**config.mk**
```make
export PLATFORM = asap7
export DESIGN_NAME = fetch_sequencer_flat
export DESIGN_NICKNAME = d
export VERILOG_FILES = /design/src/rtl/fetch_sequencer_if.sv /design/src/rtl/fetch_sequencer.sv /design/src/flat_wrapper.sv
export SDC_FILE = /design/constraint.sdc
export NUM_CORES = 1
export LEC_CHECK = 0
export BUFFER_PORTS_ARGS = -buffer_cell BUFx2_ASAP7_75t_R
export CORE_ASPECT_RATIO = 0.5
export CORE_MARGIN = 1.2
export CORE_UTILIZATION = 59
export CORNER = BC
export CTS_CLUSTER_DIAMETER = 50
export CTS_CLUSTER_SIZE = 16
export DETAILED_ROUTE_END_ITERATION = 10
export GPL_TIMING_DRIVEN = 0
export HOLD_SLACK_MARGIN = 6.0
export PLACE_DENSITY = 0.82
export SLEW_MARGIN = 25
export SYNTH_ARGS = -nofsm -noshare
export SYNTH_HDL_FRONTEND = slang
export SYNTH_SLANG_ARGS = --single-unit
```
**constraint.sdc**
```tcl
# times in ps, capacitances in fF
create_clock -name clock -period 510 [get_ports clock]
set_clock_uncertainty 5 [all_clocks]
set_input_delay 102 -clock clock [delete_from_list [all_inputs] [get_ports clock]]
set_output_delay 102 -clock clock [all_outputs]
set_load 0.5 [all_outputs]
```
**src/rtl/fetch_sequencer_if.sv**
```systemverilog
// Fetch-side bus bundle: instruction-memory port, decode handoff and redirect.
// The master modport is the fetch sequencer. The slave modport is its environment.
interface fetch_sequencer_if;
    logic [31:0] imem_addr;
    logic        imem_req;
    logic        imem_ready;
    logic [31:0] imem_rdata;
    logic        if_valid;
    logic [31:0] if_instr;
    logic [31:0] if_pc;
    logic        id_ready;
    logic        redirect_valid;
    logic [31:0] redirect_pc;

    modport master (
        output imem_addr, imem_req, if_valid, if_instr, if_pc,
        input  imem_ready, imem_rdata, id_ready, redirect_valid, redirect_pc
    );

    modport slave (
        input  imem_addr, imem_req, if_valid, if_instr, if_pc,
        output imem_ready, imem_rdata, id_ready, redirect_valid, redirect_pc
    );
endinterface

```
**src/rtl/fetch_sequencer.sv**
```systemverilog
// Instruction-fetch controller. It owns the fetch PC and issues one word request
// at a time. Returned words go into a small prefetch FIFO that feeds decode.
// On a redirect, the FIFO is flushed and in-flight data is discarded.
module fetch_sequencer #(
    parameter logic [31:0] RESET_PC   = 32'h0000_0000,
    parameter int          FIFO_DEPTH = 2
) (
    input  logic               clock,
    input  logic               reset_n,
    fetch_sequencer_if.master  bus
);
    localparam int PW = $clog2(FIFO_DEPTH);
    localparam int CW = PW + 1;

    typedef enum logic [1:0] {S_IDLE, S_FETCH, S_FULL, S_DROP} state_t;

    state_t         r_state;
    logic [31:0]    r_fetch_pc;
    logic [31:0]    r_imem_addr;
    logic           r_imem_req;
    logic [PW-1:0]  r_wr_ptr;
    logic [PW-1:0]  r_rd_ptr;
    logic [CW-1:0]  r_count;
    logic [31:0]    r_mem_pc    [FIFO_DEPTH];
    logic [31:0]    r_mem_instr [FIFO_DEPTH];

    logic           w_pop;
    logic           w_push;
    logic [CW-1:0]  w_count_nxt;
    logic [31:0]    w_redir_pc;
    logic [31:0]    w_pc_inc;
    logic           w_unused_rpc_lo;

    // Redirect wins over everything. A response that lands on the redirect cycle is dropped.
    assign w_pop       = (r_count != '0) && bus.id_ready;
    assign w_push      = (r_state == S_FETCH) && bus.imem_ready && !bus.redirect_valid;
    assign w_count_nxt = r_count + CW'(w_push) - CW'(w_pop);
    assign w_redir_pc  = {bus.redirect_pc[31:2], 2'b00};
    assign w_pc_inc    = r_fetch_pc + 32'd4;
    assign w_unused_rpc_lo = ^bus.redirect_pc[1:0];

    assign bus.imem_req  = r_imem_req;
    assign bus.imem_addr = r_imem_addr;
    assign bus.if_valid  = (r_count != '0);
    assign bus.if_instr  = r_mem_instr[r_rd_ptr];
    assign bus.if_pc     = r_mem_pc[r_rd_ptr];

    // Fetch FSM: next state, fetch PC and registered memory-request outputs.
    always_ff @(posedge clock or negedge reset_n) begin
        if (!reset_n) begin
            r_state     <= S_IDLE;
            r_fetch_pc  <= RESET_PC;
            r_imem_req  <= 1'b0;
            r_imem_addr <= RESET_PC;
        end else if (bus.redirect_valid) begin
            r_fetch_pc <= w_redir_pc;
            r_imem_req <= 1'b1;
            if ((r_state == S_FETCH || r_state == S_DROP) && !bus.imem_ready) begin
                // A request is still outstanding. Keep the old address until memory answers.
                r_state <= S_DROP;
            end else begin
                r_state     <= S_FETCH;
                r_imem_addr <= w_redir_pc;
            end
        end else begin
            case (r_state)
                S_IDLE: begin
                    r_state     <= S_FETCH;
                    r_imem_req  <= 1'b1;
                    r_imem_addr <= r_fetch_pc;
                end
                S_FETCH: begin
                    if (bus.imem_ready) begin
                        r_fetch_pc <= w_pc_inc;
                        if (w_count_nxt == CW'(FIFO_DEPTH)) begin
                            r_state    <= S_FULL;
                            r_imem_req <= 1'b0;
                        end else begin
                            r_imem_addr <= w_pc_inc;
                        end
                    end
                end
                S_FULL: begin
                    if (w_pop) begin
                        r_state     <= S_FETCH;
                        r_imem_req  <= 1'b1;
                        r_imem_addr <= r_fetch_pc;
                    end
                end
                S_DROP: begin
                    if (bus.imem_ready) begin
                        r_state     <= S_FETCH;
                        r_imem_addr <= r_fetch_pc;
                    end
                end
                default: begin
                    r_state    <= S_IDLE;
                    r_imem_req <= 1'b0;
                end
            endcase
        end
    end

    // Prefetch FIFO. Pointers wrap naturally because the depth is a power of two.
    always_ff @(posedge clock or negedge reset_n) begin
        if (!reset_n) begin
            r_wr_ptr <= '0;
            r_rd_ptr <= '0;
            r_count  <= '0;
            for (int i = 0; i < FIFO_DEPTH; i++) begin
                r_mem_pc[i]    <= '0;
                r_mem_instr[i] <= '0;
            end
        end else if (bus.redirect_valid) begin
            r_wr_ptr <= '0;
            r_rd_ptr <= '0;
            r_count  <= '0;
        end else begin
            if (w_push) begin
                r_mem_pc[r_wr_ptr]    <= r_fetch_pc;
                r_mem_instr[r_wr_ptr] <= bus.imem_rdata;
                r_wr_ptr              <= r_wr_ptr + 1'b1;
            end
            if (w_pop) begin
                r_rd_ptr <= r_rd_ptr + 1'b1;
            end
            r_count <= w_count_nxt;
        end
    end
endmodule

```
**src/flat_wrapper.sv**
```systemverilog
// flat-port wrapper written by rule: the top's interface ports become plain ports
module fetch_sequencer_flat 
#(
    parameter logic [31:0] RESET_PC   = 32'h0000_0000,
    parameter int          FIFO_DEPTH = 2
)
  (clock, reset_n, bus_imem_addr, bus_imem_req, bus_if_valid, bus_if_instr, bus_if_pc, bus_imem_ready, bus_imem_rdata, bus_id_ready, bus_redirect_valid, bus_redirect_pc);
  fetch_sequencer_if bus_i ();
  input  logic clock;
  input  logic reset_n;
  output wire logic [$bits(bus_i.imem_addr)-1:0] bus_imem_addr;
  output wire logic [$bits(bus_i.imem_req)-1:0] bus_imem_req;
  output wire logic [$bits(bus_i.if_valid)-1:0] bus_if_valid;
  output wire logic [$bits(bus_i.if_instr)-1:0] bus_if_instr;
  output wire logic [$bits(bus_i.if_pc)-1:0] bus_if_pc;
  input wire logic [$bits(bus_i.imem_ready)-1:0] bus_imem_ready;
  input wire logic [$bits(bus_i.imem_rdata)-1:0] bus_imem_rdata;
  input wire logic [$bits(bus_i.id_ready)-1:0] bus_id_ready;
  input wire logic [$bits(bus_i.redirect_valid)-1:0] bus_redirect_valid;
  input wire logic [$bits(bus_i.redirect_pc)-1:0] bus_redirect_pc;
  assign bus_imem_addr = bus_i.imem_addr;
  assign bus_imem_req = bus_i.imem_req;
  assign bus_if_valid = bus_i.if_valid;
  assign bus_if_instr = bus_i.if_instr;
  assign bus_if_pc = bus_i.if_pc;
  assign bus_i.imem_ready = bus_imem_ready;
  assign bus_i.imem_rdata = bus_imem_rdata;
  assign bus_i.id_ready = bus_id_ready;
  assign bus_i.redirect_valid = bus_redirect_valid;
  assign bus_i.redirect_pc = bus_redirect_pc;
  fetch_sequencer #(.RESET_PC(RESET_PC), .FIFO_DEPTH(FIFO_DEPTH)) u_core (.clock(clock), .reset_n(reset_n), .bus(bus_i));
endmodule
```
==> results of run 1 <==
==> worst max-delay path: stages (launching register included) <==
cell and delay [ps]:
DFFASRHQNx1_ASAP7_75t_R 39, BUFx2_ASAP7_75t_R 23, BUFx2_ASAP7_75t_R 31, BUFx2_ASAP7_75t_R 30, OA21x2_ASAP7_75t_R 22, BUFx2_ASAP7_75t_R 13
==> final cells by class <==
class | instances | area [um2]
sequential | 192 | 72.8
tap | 82 | 2.39
inverter | 106 | 4.64
clock buffer | 21 | 5.96
fill | 1322 | 68.0
buffer | 90 | 6.95
clock inverter | 11 | 0.948
multi-input combinational | 687 | 69.7
tie | 194 | 8.49
timing repair buffer | 163 | 12.4
==> Yosys cell counts <==
library cell	n
AOI21x1_ASAP7_75t_R	52
OAI21x1_ASAP7_75t_R	29
OR4x1_ASAP7_75t_R	19
BUFx6f_ASAP7_75t_R	1
AOI22x1_ASAP7_75t_R	2
AO21x1_ASAP7_75t_R	87
TIEHIx1_ASAP7_75t_R	1
OR3x1_ASAP7_75t_R	34
BUFx4f_ASAP7_75t_R	4
AOI211x1_ASAP7_75t_R	4
AO211x2_ASAP7_75t_R	2
NOR2x1_ASAP7_75t_R	38
AND3x1_ASAP7_75t_R	38
OR2x2_ASAP7_75t_R	20
AND4x1_ASAP7_75t_R	1
TIELOx1_ASAP7_75t_R	1
OR5x1_ASAP7_75t_R	4
OA21x2_ASAP7_75t_R	113
BUFx3_ASAP7_75t_R	10
AO32x1_ASAP7_75t_R	1
XOR2x2_ASAP7_75t_R	13
NAND2x1_ASAP7_75t_R	123
XNOR2x2_ASAP7_75t_R	24
OA211x2_ASAP7_75t_R	21
AO221x1_ASAP7_75t_R	1
AND2x2_ASAP7_75t_R	48
XNOR2x1_ASAP7_75t_R	8
OA22x2_ASAP7_75t_R	3
DFFASRHQNx1_ASAP7_75t_R	192
OR3x2_ASAP7_75t_R	1
OA31x2_ASAP7_75t_R	1
BUFx2_ASAP7_75t_R	75
INVx1_ASAP7_75t_R	106
==> metal layers <==
| metal | vias up | GRT usage | share of wire |
|---|---|---|---|
| M3 | 980 | 0.245 | 0.48 |
| M5 | 2 | 0.0312 | 0.037 |
| M6 | 0 | 0 | 0.00084 |
| M4 | 167 | 0.0391 | 0.14 |
| M7 | - | 0 | 0 |
| M1 | 4064 | - | - |
| M2 | 6243 | 0.290 | 0.34 |
==> stage by stage <==
step | power [uW] | area [um2]
2_1_floorplan | 1230 | 163
3_3_place_gp | 1390 | 177
3_5_place_dp | 1390 | 177
4_1_cts | 1980 | 184
5_1_grt | 2030 | 184
6_report | 1970 | 184
==> sequential cells by signal, indices dropped and copies added, names as in the netlist <==
| register | cells |
|---|---|
| u_core.r_fetch_pc | 30 |
| u_core.r_state | 2 |
| u_core.r_mem_instr | 64 |
| u_core.r_rd_ptr | 1 |
| u_core.bus.imem_req | 1 |
| u_core.r_wr_ptr | 1 |
| u_core.bus.imem_addr | 31 |
| u_core.r_mem_pc | 60 |
| u_core.r_count | 2 |
==> where the power goes <==
part	internal (uW)	leakage (uW)	switching, uW
Combinational	319	0.0647	271
Sequential	706	0.0226	89.1
Clock	345	0.00665	244
==> logic make-up (layout without fill, tap and decap cells) <==
logic type | after synthesis | count (layout) | share of synthesized area
and+or+nand+nor | 326 | 326 | 0.188
AOI/OAI and AO/OA | 316 | 316 | 0.217
buffers and inverters | 196 | 391 | 0.0752
DFF | 192 | 192 | 0.472
xor gates and xnor gates | 45 | 45 | 0.0476
other | 2 | 194 | 0.000567
==> final timing paths <==
check / startpoint / slack (ps) / end / cells after the start
max: u_core.r_rd_ptr$_DFFE_PN0P_ / 182 / bus_if_pc[14] / 5
max in group asynchronous: reset_n / 336 / u_core.r_mem_instr[61]$_DFFE_PN0P_ / 3
min: u_core.bus.imem_addr[9]$_DFFE_PN0P_ / 34 / u_core.bus.imem_addr[9]$_DFFE_PN0P_ / 1
min reg2reg: u_core.bus.imem_addr[9]$_DFFE_PN0P_ / 34 / u_core.bus.imem_addr[9]$_DFFE_PN0P_ / 1
max reg2reg: u_core.r_state[1]$_DFFE_PN0P_ / 218 / u_core.bus.imem_addr[30]$_DFFE_PN0P_ / 8
min in group asynchronous: reset_n / 41 / u_core.bus.imem_addr[22]$_DFFE_PN0P_ / 1
==> results.txt, run 1 <==
The first routing iteration left 246 violations. The routed design uses 497 um of M4 wire. The number of buffers inserted by port buffering is 161. For the worst setup path, the data arrival time is 221 ps. Measured on the finished design, the core utilization comes to 0.730. The insertion delay to the later sink of the worst-skew pair is 61 ps. The library cell used most frequently in the layout, excluding fill and tap cells, is BUFx2_ASAP7_75t_R. The total clock sinks came out at 192.

The average cell area after synthesis is 0.143 um2. The count of hold-fix buffers inserted at cts came out at 0. The final standard cell count with taps included and fillers excluded is 1,546. Hold is met by 34.2 ps. The setup TNS came out at 0 ps.

The maximum clock frequency came out at 3050 MHz. The number of iterations in the first detailed-routing pass came out at 4. The number of max-cap violations came out at 0. Summed over all layers, the global routing overflow is 0. The worst path meets setup with 182 ps of slack. The number of warnings printed during yosys synthesis came out at 1. The power per cell area came out at 10,700 mW/mm2. The number of routed nets with antenna violations came out at 0. The number of endpoints with negative hold slack in the final report came to 0. The via count came out at 11,456.

The clock tree from TritonCTS is built. Setup repair after global routing left no endpoint under its margin. After synthesis, the cell types taking the most area are DFFASRHQNx1_ASAP7_75t_R 47%, OA21x2_ASAP7_75t_R 7.5%, NAND2x1_ASAP7_75t_R 7.0%.

The full die area is 349 um2. The height of the die came out at 13.8 um. The routability congestion estimate from global placement is 0.603. The worst setup path category is flop to output pin. The clock root buffer is BUFx8_ASAP7_75t_R.

Along the worst path, the maximum fanout reaches 10. The max-slew violation total from the final report is 0. The type of the tightest min-delay check is flop to flop.

The startpoint class of the critical path is a flop. The library cell with the largest summed area after synthesis is DFFASRHQNx1_ASAP7_75t_R. The flow ran to the end, and the final reports show no timing, DRC or antenna violations. The global-route usage over all layers came out at 0.123. The data required time at the worst endpoint is 403 ps.

The number of antenna diodes came out at 0. The final clock period utilization by the worst path is 0.644. The remaining routing DRC violations is 0.

The gate count of the mapped netlist is 1,077. The number of clock buffers added by TritonCTS is 17. The routed design has 3560 um of wire. Counting tap cells, the placed design contains a total of 1,514 instances. The floorplan core area came out at 252 um2. The setup slack at placement came out at 176 ps. The sequential area share after synthesis came out at 0.472.

Gates resized during post-CTS repair numbered 0. The number of different library cells in the post-synthesis netlist came out at 33. The number of cell rows is 41.

The setup fix buffers added after clock tree synthesis is 0. Relative to the synthesized area, the layout overhead comes to 19.5%. Headroom to the max-slew limit came out at 0.625. The die is 25.3 um wide.

The starting density of the core came out at 0.611. In the layout the commonest cells are 236 x BUFx2_ASAP7_75t_R, 192 x DFFASRHQNx1_ASAP7_75t_R, 192 x TIEHIx1_ASAP7_75t_R. The wire length per cell after detailed routing is 2.30 um. The HPWL after detailed placement is 2620 um. In this run the cell area of the synthesized design comes to 154 um2. The length of routed wiring on M2 is 1210 um. The count of final setup violators came out at 0. The number of global-route vias before repair was 10,387. The first global-routing pass estimated 5510 um of wire. The largest vdd supply drop is 5.43 mV. The register bit total from synthesis came out at 192. The largest buffer count on any clock path came out at 2.

In the routed layout, each cell is associated on average with a via count of 7.41. The final layout contains 1,520 nets. The CTS clock-pin slew for the worst setup and hold paths came out at 11 ps. At the pin with the least slew margin, the transition time is 120 ps. In this run the count of I/O pins placed on the die edge is 167. The static leakage power is 0.0939 uW. The shortest clock period the worst path allows after layout came out at 328 ps.

Of the post-synthesis cell area, the dominant cell type holds 0.472. The ratio of cells with drive above 1 in the final layout is 0.363. Entering global routing, the biggest net connects 71 pins. STA classifies the critical path endpoint as an output pin. The sum of M3 wire segment lengths after detailed routing came out at 1720 um.

The H-tree level count came out at 4.
Note: power is estimated with default switching activity, not from simulation.
==> run 2: changes to the inputs <==
CORE_UTILIZATION = 53   (was 59)
PLACE_DENSITY = 0.78   (was 0.82)
clock period = 290 ps   (was 510 ps; I/O delays follow)
==> results.txt, run 2 (same netlist as run 1, synthesis figures left out) <==
The register-to-register setup slack is 8 ps (-210 ps). The worst setup path is captured at a flop. The max-slew violation total from the final report is 0 (unchanged).

The startpoint class of the critical path is a flop. The remaining routing DRC violations came out at 0 (unchanged). The launch point of the worst reg-to-reg path is u_core.r_state[0]$_DFFE_PN0P_.

Timing would allow up to 3540 MHz. The number of cell rows came out at 44 (+7.3%). The critical path starts at u_core.r_state[0]$_DFFE_PN0P_. The layout filler cell count is 1,486 (+12%).

The setup TNS came to 0 ps (unchanged). The number of DRC markers in iteration 0 came to 261 (+6.1%). The number of endpoints with negative hold slack in the final report is 0 (unchanged). In this run the worst hold path is classified as primary input to flop. Leaving out fill and tap cells, the most frequent cell in the layout is BUFx2_ASAP7_75t_R.

The clock power share is 0.301 (+0.003). The worst-case headroom to the max-slew limit came out at 0.638 (+0.0123). The sum of routed wire length over all layers was 3690 um (+3.7%). The H-tree level count came out at 4 (unchanged). The number of flip-flops in the largest register is 64 (unchanged). The depth of the worst register-to-register path came out at 8 (unchanged). The number of buffers added by the clock tree synthesis step was 17 (unchanged).

The global-route usage over all layers is 0.118 (-0.00545). The flow ran to the end, and the final reports show no timing, DRC or antenna violations. u_core.r_mem_instr holds more flip-flops than any other register.

In this run the critical register-to-register path is captured at u_core.bus.imem_addr[26]$_DFFE_PN0P_. Setup repair after global routing left no endpoint under its margin. The aggregate global routing overflow came out at 0 (unchanged). The design internal power is 2440 uW (+78%). The largest vdd supply drop is 7.94 mV (+46%). The M4 demand-to-capacity share in global routing came to 0.0334 (-0.00571). The CTS clock-pin slew for the worst setup and hold paths came to 12 ps (about the same). The static leakage power is 0.0967 uW (+3.0%). The count of final setup violators came to 0 (unchanged). The slew at the pin closest to its max-slew limit came out at 116 ps (-3.94 ps).

The via count is 11,696 (+2.1%). The height of the die is 14.5 um (+4.5%). The global-route wire length before repair came out at 5740 um (+4.2%). The worst setup path is of the flop to flop kind. The ratio of cells with drive above 1 in the final layout was 0.385 (+0.0223). The pin count of the biggest net entering global routing is 70 (-1.4%).

The final standard cell count with taps included and fillers excluded came out at 1,605 (+3.8%). The number of placed cells counting well taps came out at 1,521 (+0.46%). The post-layout utilization of the core was 0.661 (-0.0694). The final net count is 1,573 (+3.5%). The net switching power came out at 1070 uW (+78%). The number of antenna diodes is 0 (unchanged). The number of max-cap violations is 0 (unchanged). The full die area is 383 um2 (+9.8%).

The top cell types in the final layout, fill and taps aside, are 286 x BUFx2_ASAP7_75t_R, 192 x DFFASRHQNx1_ASAP7_75t_R, 192 x TIEHIx1_ASAP7_75t_R. The shortest clock period the worst path allows after layout is 282 ps. The largest buffer count on any clock path came out at 2 (unchanged). The detailed-route vias per instance came out at 7.29 (-1.7%). The number of placed I/O pins came out at 167 (unchanged). The number of global-route vias before repair came out at 10,787 (+3.9%).

The data required time at the worst endpoint is 328 ps (-75 ps). The die width was 26.5 um (+5.0%). The total power is 3520 uW (+78%). The starting density of the core is 0.540 (-0.0711). The largest fanout of any net on the critical path is 10 (unchanged).

TritonCTS built the clock tree. The number of routed nets with antenna violations is 0 (unchanged). The footprint of the multi-input gates was 69.7 um2 (unchanged).

The detailed placer's ending HPWL is 2650 um (+1.3%). The fraction of M3 tracks used by global routing came out at 0.238 (-0.00716). The routability congestion estimate from global placement came out at 0.590 (-2.2%).

The floorplan core area came to 285 um2 (+13%). The number of iterations in the first detailed-routing pass came out at 4 (unchanged). The sequential fraction of design power is 0.398 (-0.005). The proportion of power drawn by combinational gates came out at 0.301 (+0.002). The wire length per cell after detailed routing came to 2.30 um (-0.16%). The number of buffers inserted by port buffering was 161 (unchanged). The most critical setup path has its endpoint at u_core.bus.imem_addr[26]$_DFFE_PN0P_. The final clock period utilization by the worst path is 0.974. The busiest metal layer after global routing is M2.

The total clock sinks was 192 (unchanged). The M2 track demand over resource came out at 0.275 (-0.0156). The power per cell area came out at 18,600 mW/mm2 (+74%). The clock root buffer is BUFx8_ASAP7_75t_R. The arrival time reported for the critical path endpoint is 320 ps (+99 ps). The insertion delay to the later sink of the worst-skew pair is 66 ps (+5 ps).

The net switching fraction of the power is 0.306 (about the same). The footprint of the flip-flops and latches came to 72.8 um2 (unchanged). The area growth from synthesis to layout came out at 22.4%.
run 2: cell count changes in the layout (fill, tap and decap cells not counted):
cell,before,now
BUFx2_ASAP7_75t_R,236,286
BUFx3_ASAP7_75t_R,10,12
INVx5_ASAP7_75t_R,3,5
BUFx16f_ASAP7_75t_R,18,19
INVx3_ASAP7_75t_R,4,2
BUFx8_ASAP7_75t_R,3,4
INVx4_ASAP7_75t_R,4,3
run 2: power by group through the flow:
stage	Sequential, uW	Clock, uW	Combinational (uW)
6_report	1400	1060	1060
4_1_cts	1400	1060	1060
3_5_place_dp	1420	0	1040
5_1_grt	1410	1090	1110
2_1_floorplan	1400	0	766
3_3_place_gp	1420	0	1020
run 2: repair_timing:
action,in CTS,in global routing
resized for setup,0,1
endpoints found under the hold margin,72,8
setup buffers,1,0
setup endpoints to repair,2,40
hold buffers,47,4
run 2: area by class of cell:
class,instances,share of cell area
flip-flops and latches,192,0.386
repair buffers,216,0.0877
clock buffers,22,0.0325
well taps,88,0.0136
tie cells,194,0.0450
clock inverters,10,0.00487
multi-input cells,687,0.369
plain buffers,90,0.0369
inverters,106,0.0246
run 2: metal layers:
metal / part of all wire / vias to the layer above / wire length [um]
M4: 0.12 / 185 / 445
M1: - / 4167 / -
M5: 0.036 / 2 / 133
M7: 0 / - / 0
M3: 0.50 / 954 / 1830
M6: 0 / 0 / 0
M2: 0.35 / 6388 / 1280
run 2: how the worst min path moves through the flow:
| stage | from | end | slack, ps | cells after the start |
|---|---|---|---|---|
| 6_report | bus_redirect_pc[31] | u_core.r_fetch_pc[31]$_DFFE_PN0P_ | 10 | 3 |
| 5_1_grt | bus_redirect_pc[24] | u_core.r_fetch_pc[24]$_DFFE_PN0P_ | 8 | 3 |
| 2_1_floorplan | u_core.bus.imem_addr[25]$_DFFE_PN0P_ | u_core.bus.imem_addr[25]$_DFFE_PN0P_ | 32 | 1 |
| 4_1_cts | reset_n | u_core.r_mem_instr[13]$_DFFE_PN0P_ | 6 | 2 |
| 3_5_place_dp | u_core.bus.imem_addr[25]$_DFFE_PN0P_ | u_core.bus.imem_addr[25]$_DFFE_PN0P_ | 34 | 1 |
| 3_3_place_gp | u_core.bus.imem_addr[25]$_DFFE_PN0P_ | u_core.bus.imem_addr[25]$_DFFE_PN0P_ | 34 | 1 |
run 2: critical path, stage by stage, from the launching register on:
cell and delay (ps):
DFFASRHQNx1_ASAP7_75t_R 39, BUFx3_ASAP7_75t_R 21, OR4x1_ASAP7_75t_R 27, BUFx3_ASAP7_75t_R 22, OR3x1_ASAP7_75t_R 28, AO32x1_ASAP7_75t_R 35, BUFx2_ASAP7_75t_R 32, OA211x2_ASAP7_75t_R 37
AOI21x1_ASAP7_75t_R 10
run 2: per-stage QoR:
step / area (um2) / worst slack (ps) / hold WS [ps]
floorplan: 163 / 30.0 / 32.2
global placement: 177 / -28.5 / 34.1
detailed placement: 178 / -2.31 / 34.1
CTS: 188 / 2.77 / 6.13
global route: 189 / 1.96 / 7.66
finish: 189 / 7.62 / 9.96
==> run 3: changes to the inputs <==
ABC_AREA = 1   (was not set)
==> results.txt, run 3 <==
The flow ran to the end, and the final reports show no timing, DRC or antenna violations. The number of DRC markers in iteration 0 is 263 (+0.77%). The number of antenna diodes came out at 0 (unchanged). The detailed placer's ending HPWL came out at 2850 um (+7.6%). The height of the die is 14.7 um (+2.0%). The largest buffer count on any clock path is 2 (unchanged). The summed instance area of the synthesized netlist is 161 um2 (+4.7%). The footprint of the flip-flops and latches came out at 72.8 um2 (unchanged). The depth of the worst register-to-register path is 8 (unchanged).

The sequential area share after synthesis came out at 0.451 (-0.0214). The CTS clock-pin slew for the worst setup and hold paths came out at 10 ps (about the same). The number of iterations in the first detailed-routing pass came out at 6 (+2).

The static leakage power is 0.0941 uW (-2.7%). The library cell used most frequently in the layout, excluding fill and tap cells, is BUFx2_ASAP7_75t_R. Among the stages of the critical path, the cell type that occurs most often is BUFx2_ASAP7_75t_R. The type of element capturing the critical path is an output pin. The number of flip-flops in the largest register was 64 (unchanged). The number of cell rows is 45 (+2.3%). In the layout the commonest cells are 259 x BUFx2_ASAP7_75t_R, 192 x DFFASRHQNx1_ASAP7_75t_R, 192 x TIEHIx1_ASAP7_75t_R. The ratio of cells with drive above 1 in the final layout is 0.261 (-0.124). The arrival time reported for the critical path endpoint came out at 217 ps (-104 ps). The shortest clock period the worst path allows after layout is 280 ps (-2.64 ps). The post-route worst hold slack came to 7.79 ps (-2.18 ps).

The largest fanout of any net on the critical path is 10 (unchanged). The worst setup path is of the flop to output pin kind. The total clock sinks came out at 192 (unchanged). The wire length per cell after detailed routing came to 2.23 um (-2.7%).

The clock root buffer is BUFx8_ASAP7_75t_R. Ranked by instance count, the synthesized netlist is headed by 192 x DFFASRHQNx1_ASAP7_75t_R, 185 x NOR2x1_ASAP7_75t_R, 173 x AO21x1_ASAP7_75t_R. Among cell families on the critical path, the largest total delay comes from buffers and inverters. The biggest area contributor in the post-synthesis netlist is DFFASRHQNx1_ASAP7_75t_R. For hold timing, the worst endpoint is u_core.r_mem_instr[52]$_DFFE_PN0P_. The number of endpoints with negative hold slack in the final report came to 0 (unchanged). For this run, the leading register cell type out of synthesis is DFFASRHQNx1_ASAP7_75t_R. The delay contributed by the slowest stage of the critical path came out at 38 ps (about the same). The remaining routing DRC violations is 0 (unchanged).

The number of global-route vias before repair came to 11,421 (+5.9%). The slew at the pin closest to its max-slew limit came out at 131 ps (+14.8 ps). The async set or reset register ratio after synthesis is 1.00 (unchanged). The area growth from synthesis to layout is 20.4%. The final clock period utilization by the worst path came out at 0.965 (-0.00910). The number of warnings printed during yosys synthesis is 1 (unchanged). The number of different library cells in the post-synthesis netlist was 31 (-6.1%). The full die area is 399 um2 (+4.1%). The number of buffer and inverter stages on the critical path came out at 4 (+1). The path class of the tightest hold or removal check is primary input to flop. The register-to-register setup slack came out at 12 ps (+4 ps). The number of routed nets with antenna violations came to 0 (unchanged). The final net count is 1,675 (+6.5%). The die width came out at 27.1 um (+2.1%). In the post-synthesis netlist, the biggest area contributors are DFFASRHQNx1_ASAP7_75t_R 45%, NOR2x1_ASAP7_75t_R 10%, AO21x1_ASAP7_75t_R 9.4%. In this run the critical register-to-register path is launched from u_core.r_state[1]$_DFFE_PN0P_. The via count is 12,217 (+4.5%). The logic depth of the worst setup path including buffers is 5 (-3). The insertion delay to the later sink of the worst-skew pair is 64 ps (-2 ps). The number of stages on the worst hold path came out at 2 (-1). The power per cell area is 25,900 mW/mm2 (+39%). The top register by number of flip-flops is u_core.r_mem_instr. The data required time at the worst endpoint came out at 227 ps (-101 ps). The number of max-cap violations came out at 0 (unchanged). The worst setup path is launched from a flop. The clock tree from TritonCTS is built.

The area fraction of the dominant cell type after synthesis is 0.451 (-0.0214). The number of placed I/O pins came out at 167 (unchanged). The detailed-route vias per instance came to 7.15 (-1.9%). The routability congestion estimate from global placement was 0.606 (+2.7%). The global-route wire length before repair was 5860 um (+2.0%).

The global-route usage over all layers came out at 0.116 (-0.00129). The pin count of the biggest net entering global routing is 70 (unchanged). The setup TNS is 0 ps (unchanged). The starting density of the core came out at 0.540 (about the same).

The footprint of the multi-input gates is 76.4 um2 (+9.7%). The average cell area after synthesis came out at 0.134 um2 (-6.2%). The aggregate global routing overflow is 0 (unchanged).

The signal on the critical path passes through BUFx2 -> BUFx3 -> BUFx2 -> AO21x1 -> BUFx2. The register bit total from synthesis came out at 192 (unchanged). The maximum clock frequency was 3570 MHz (+0.94%). The count of final setup violators came out at 0 (unchanged). Setup repair after global routing left no endpoint under its margin. The worst-case headroom to the max-slew limit is 0.591 (-0.0462). The layout filler cell count is 1,573 (+5.9%). The worst hold path begins at bus_imem_rdata[20]. The total power came out at 5030 uW (+43%). The sum of routed wire length over all layers is 3820 um (+3.6%). The floorplan core area came to 299 um2 (+4.8%).

The H-tree level count is 4 (unchanged). The capturing point of the worst reg2reg path is u_core.r_mem_instr[62]$_DFFE_PN0P_. The number of buffers added by the clock tree synthesis step came out at 17 (unchanged). The number of buffers inserted by port buffering is 162 (+0.62%). The largest vdd supply drop came out at 9.73 mV (+23%). The max-slew violation total from the final report is 0 (unchanged).

The gate count of the mapped netlist is 1,203 (+12%). Among all stages on the critical path, the largest delay is contributed by DFFASRHQNx1_ASAP7_75t_R. The most used standard cell by instance count after synthesis is DFFASRHQNx1_ASAP7_75t_R.
[run 3: cell count changes after synthesis, sizes merged, moves of 18 or more]
| cell | before | now |
|---|---|---|
| INV | 106 | 149 |
| OA21 | 113 | 73 |
| OR3 | 35 | 2 |
| OA211 | 21 | 1 |
| XNOR2 | 32 | 4 |
| AND2 | 48 | 22 |
| NAND2 | 123 | 150 |
| OAI21 | 29 | 47 |
| AO21 | 87 | 173 |
| OR4 | 19 | 0 |
| NOR2 | 38 | 187 |
| OR2 | 20 | 2 |
[run 3: per-stage QoR]
stage	instances	cell area, um2	setup slack [ps]	utilization
floorplan	1395	170	44.8	-
global placement	1647	184	-26.9	0.616
detailed placement	1649	185	0.671	0.618
CTS	1706	194	2.24	0.649
global route	1709	194	3.89	0.650
finish	1709	194	10.3	0.650
[run 3: layout make-up]
| class | count | area share |
|---|---|---|
| Clock buffer | 26 | 0.0347 |
| Clock inverter | 6 | 0.00270 |
| Sequential cell | 192 | 0.375 |
| Timing Repair Buffer | 192 | 0.0748 |
| Buffer | 74 | 0.0289 |
| Tap cell | 90 | 0.0135 |
| Tie cell | 194 | 0.0437 |
| Multi-Input combinational cell | 786 | 0.393 |
| Inverter | 149 | 0.0338 |
[run 3: worst reg2reg max path, delay by kind of cell (launching register included)]
kind                   cells  stage delay (ps)
buffers and inverters      4              113
flip-flops                 1               53
AND/OR/NAND/NOR            3               77
AO/OA/AOI/OAI              1               20
[run 3: power breakdown]
| group | switching, uW | internal [uW] |
|---|---|---|
| Sequential | 339 | 1590 |
| Clock | 410 | 667 |
| Combinational | 985 | 1040 |
[run 3: timing repair]
item / in CTS / in global routing
gates resized for setup: 0 / 2
setup buffers: 0 / 0
hold buffers: 25 / 3
setup endpoints to repair: 0 / 68
endpoints found under the hold margin: 50 / 3
[run 3: how the worst max path moves through the flow]
stage / startpoint / end
2_1_floorplan: u_core.r_state[1]$_DFFE_PN0P_ / u_core.bus.imem_addr[30]$_DFFE_PN0P_
3_3_place_gp: reset_n / u_core.bus.imem_addr[28]$_DFFE_PN0P_
3_5_place_dp: bus_redirect_valid / u_core.r_fetch_pc[29]$_DFFE_PN0P_
4_1_cts: u_core.r_rd_ptr$_DFFE_PN0P_ / bus_if_pc[21]
5_1_grt: u_core.r_rd_ptr$_DFFE_PN0P_ / bus_if_pc[21]
6_report: u_core.r_rd_ptr$_DFFE_PN0P_ / bus_if_pc[18]
[run 3: layer usage]
layer,global-route usage,wire (um)
M2,0.264,1340
M3,0.240,1880
M4,0.0322,456
M5,0.0307,141
M6,0,0
M7,0,0
[run 3: cells by family after synthesis]
| logic type | share of synthesized area |
|---|---|
| compound gates | 0.229 |
| xor+xnor | 0.0169 |
| buf+inv | 0.0752 |
| flops | 0.451 |
| other cells | 0.000542 |
| simple gates | 0.228 |
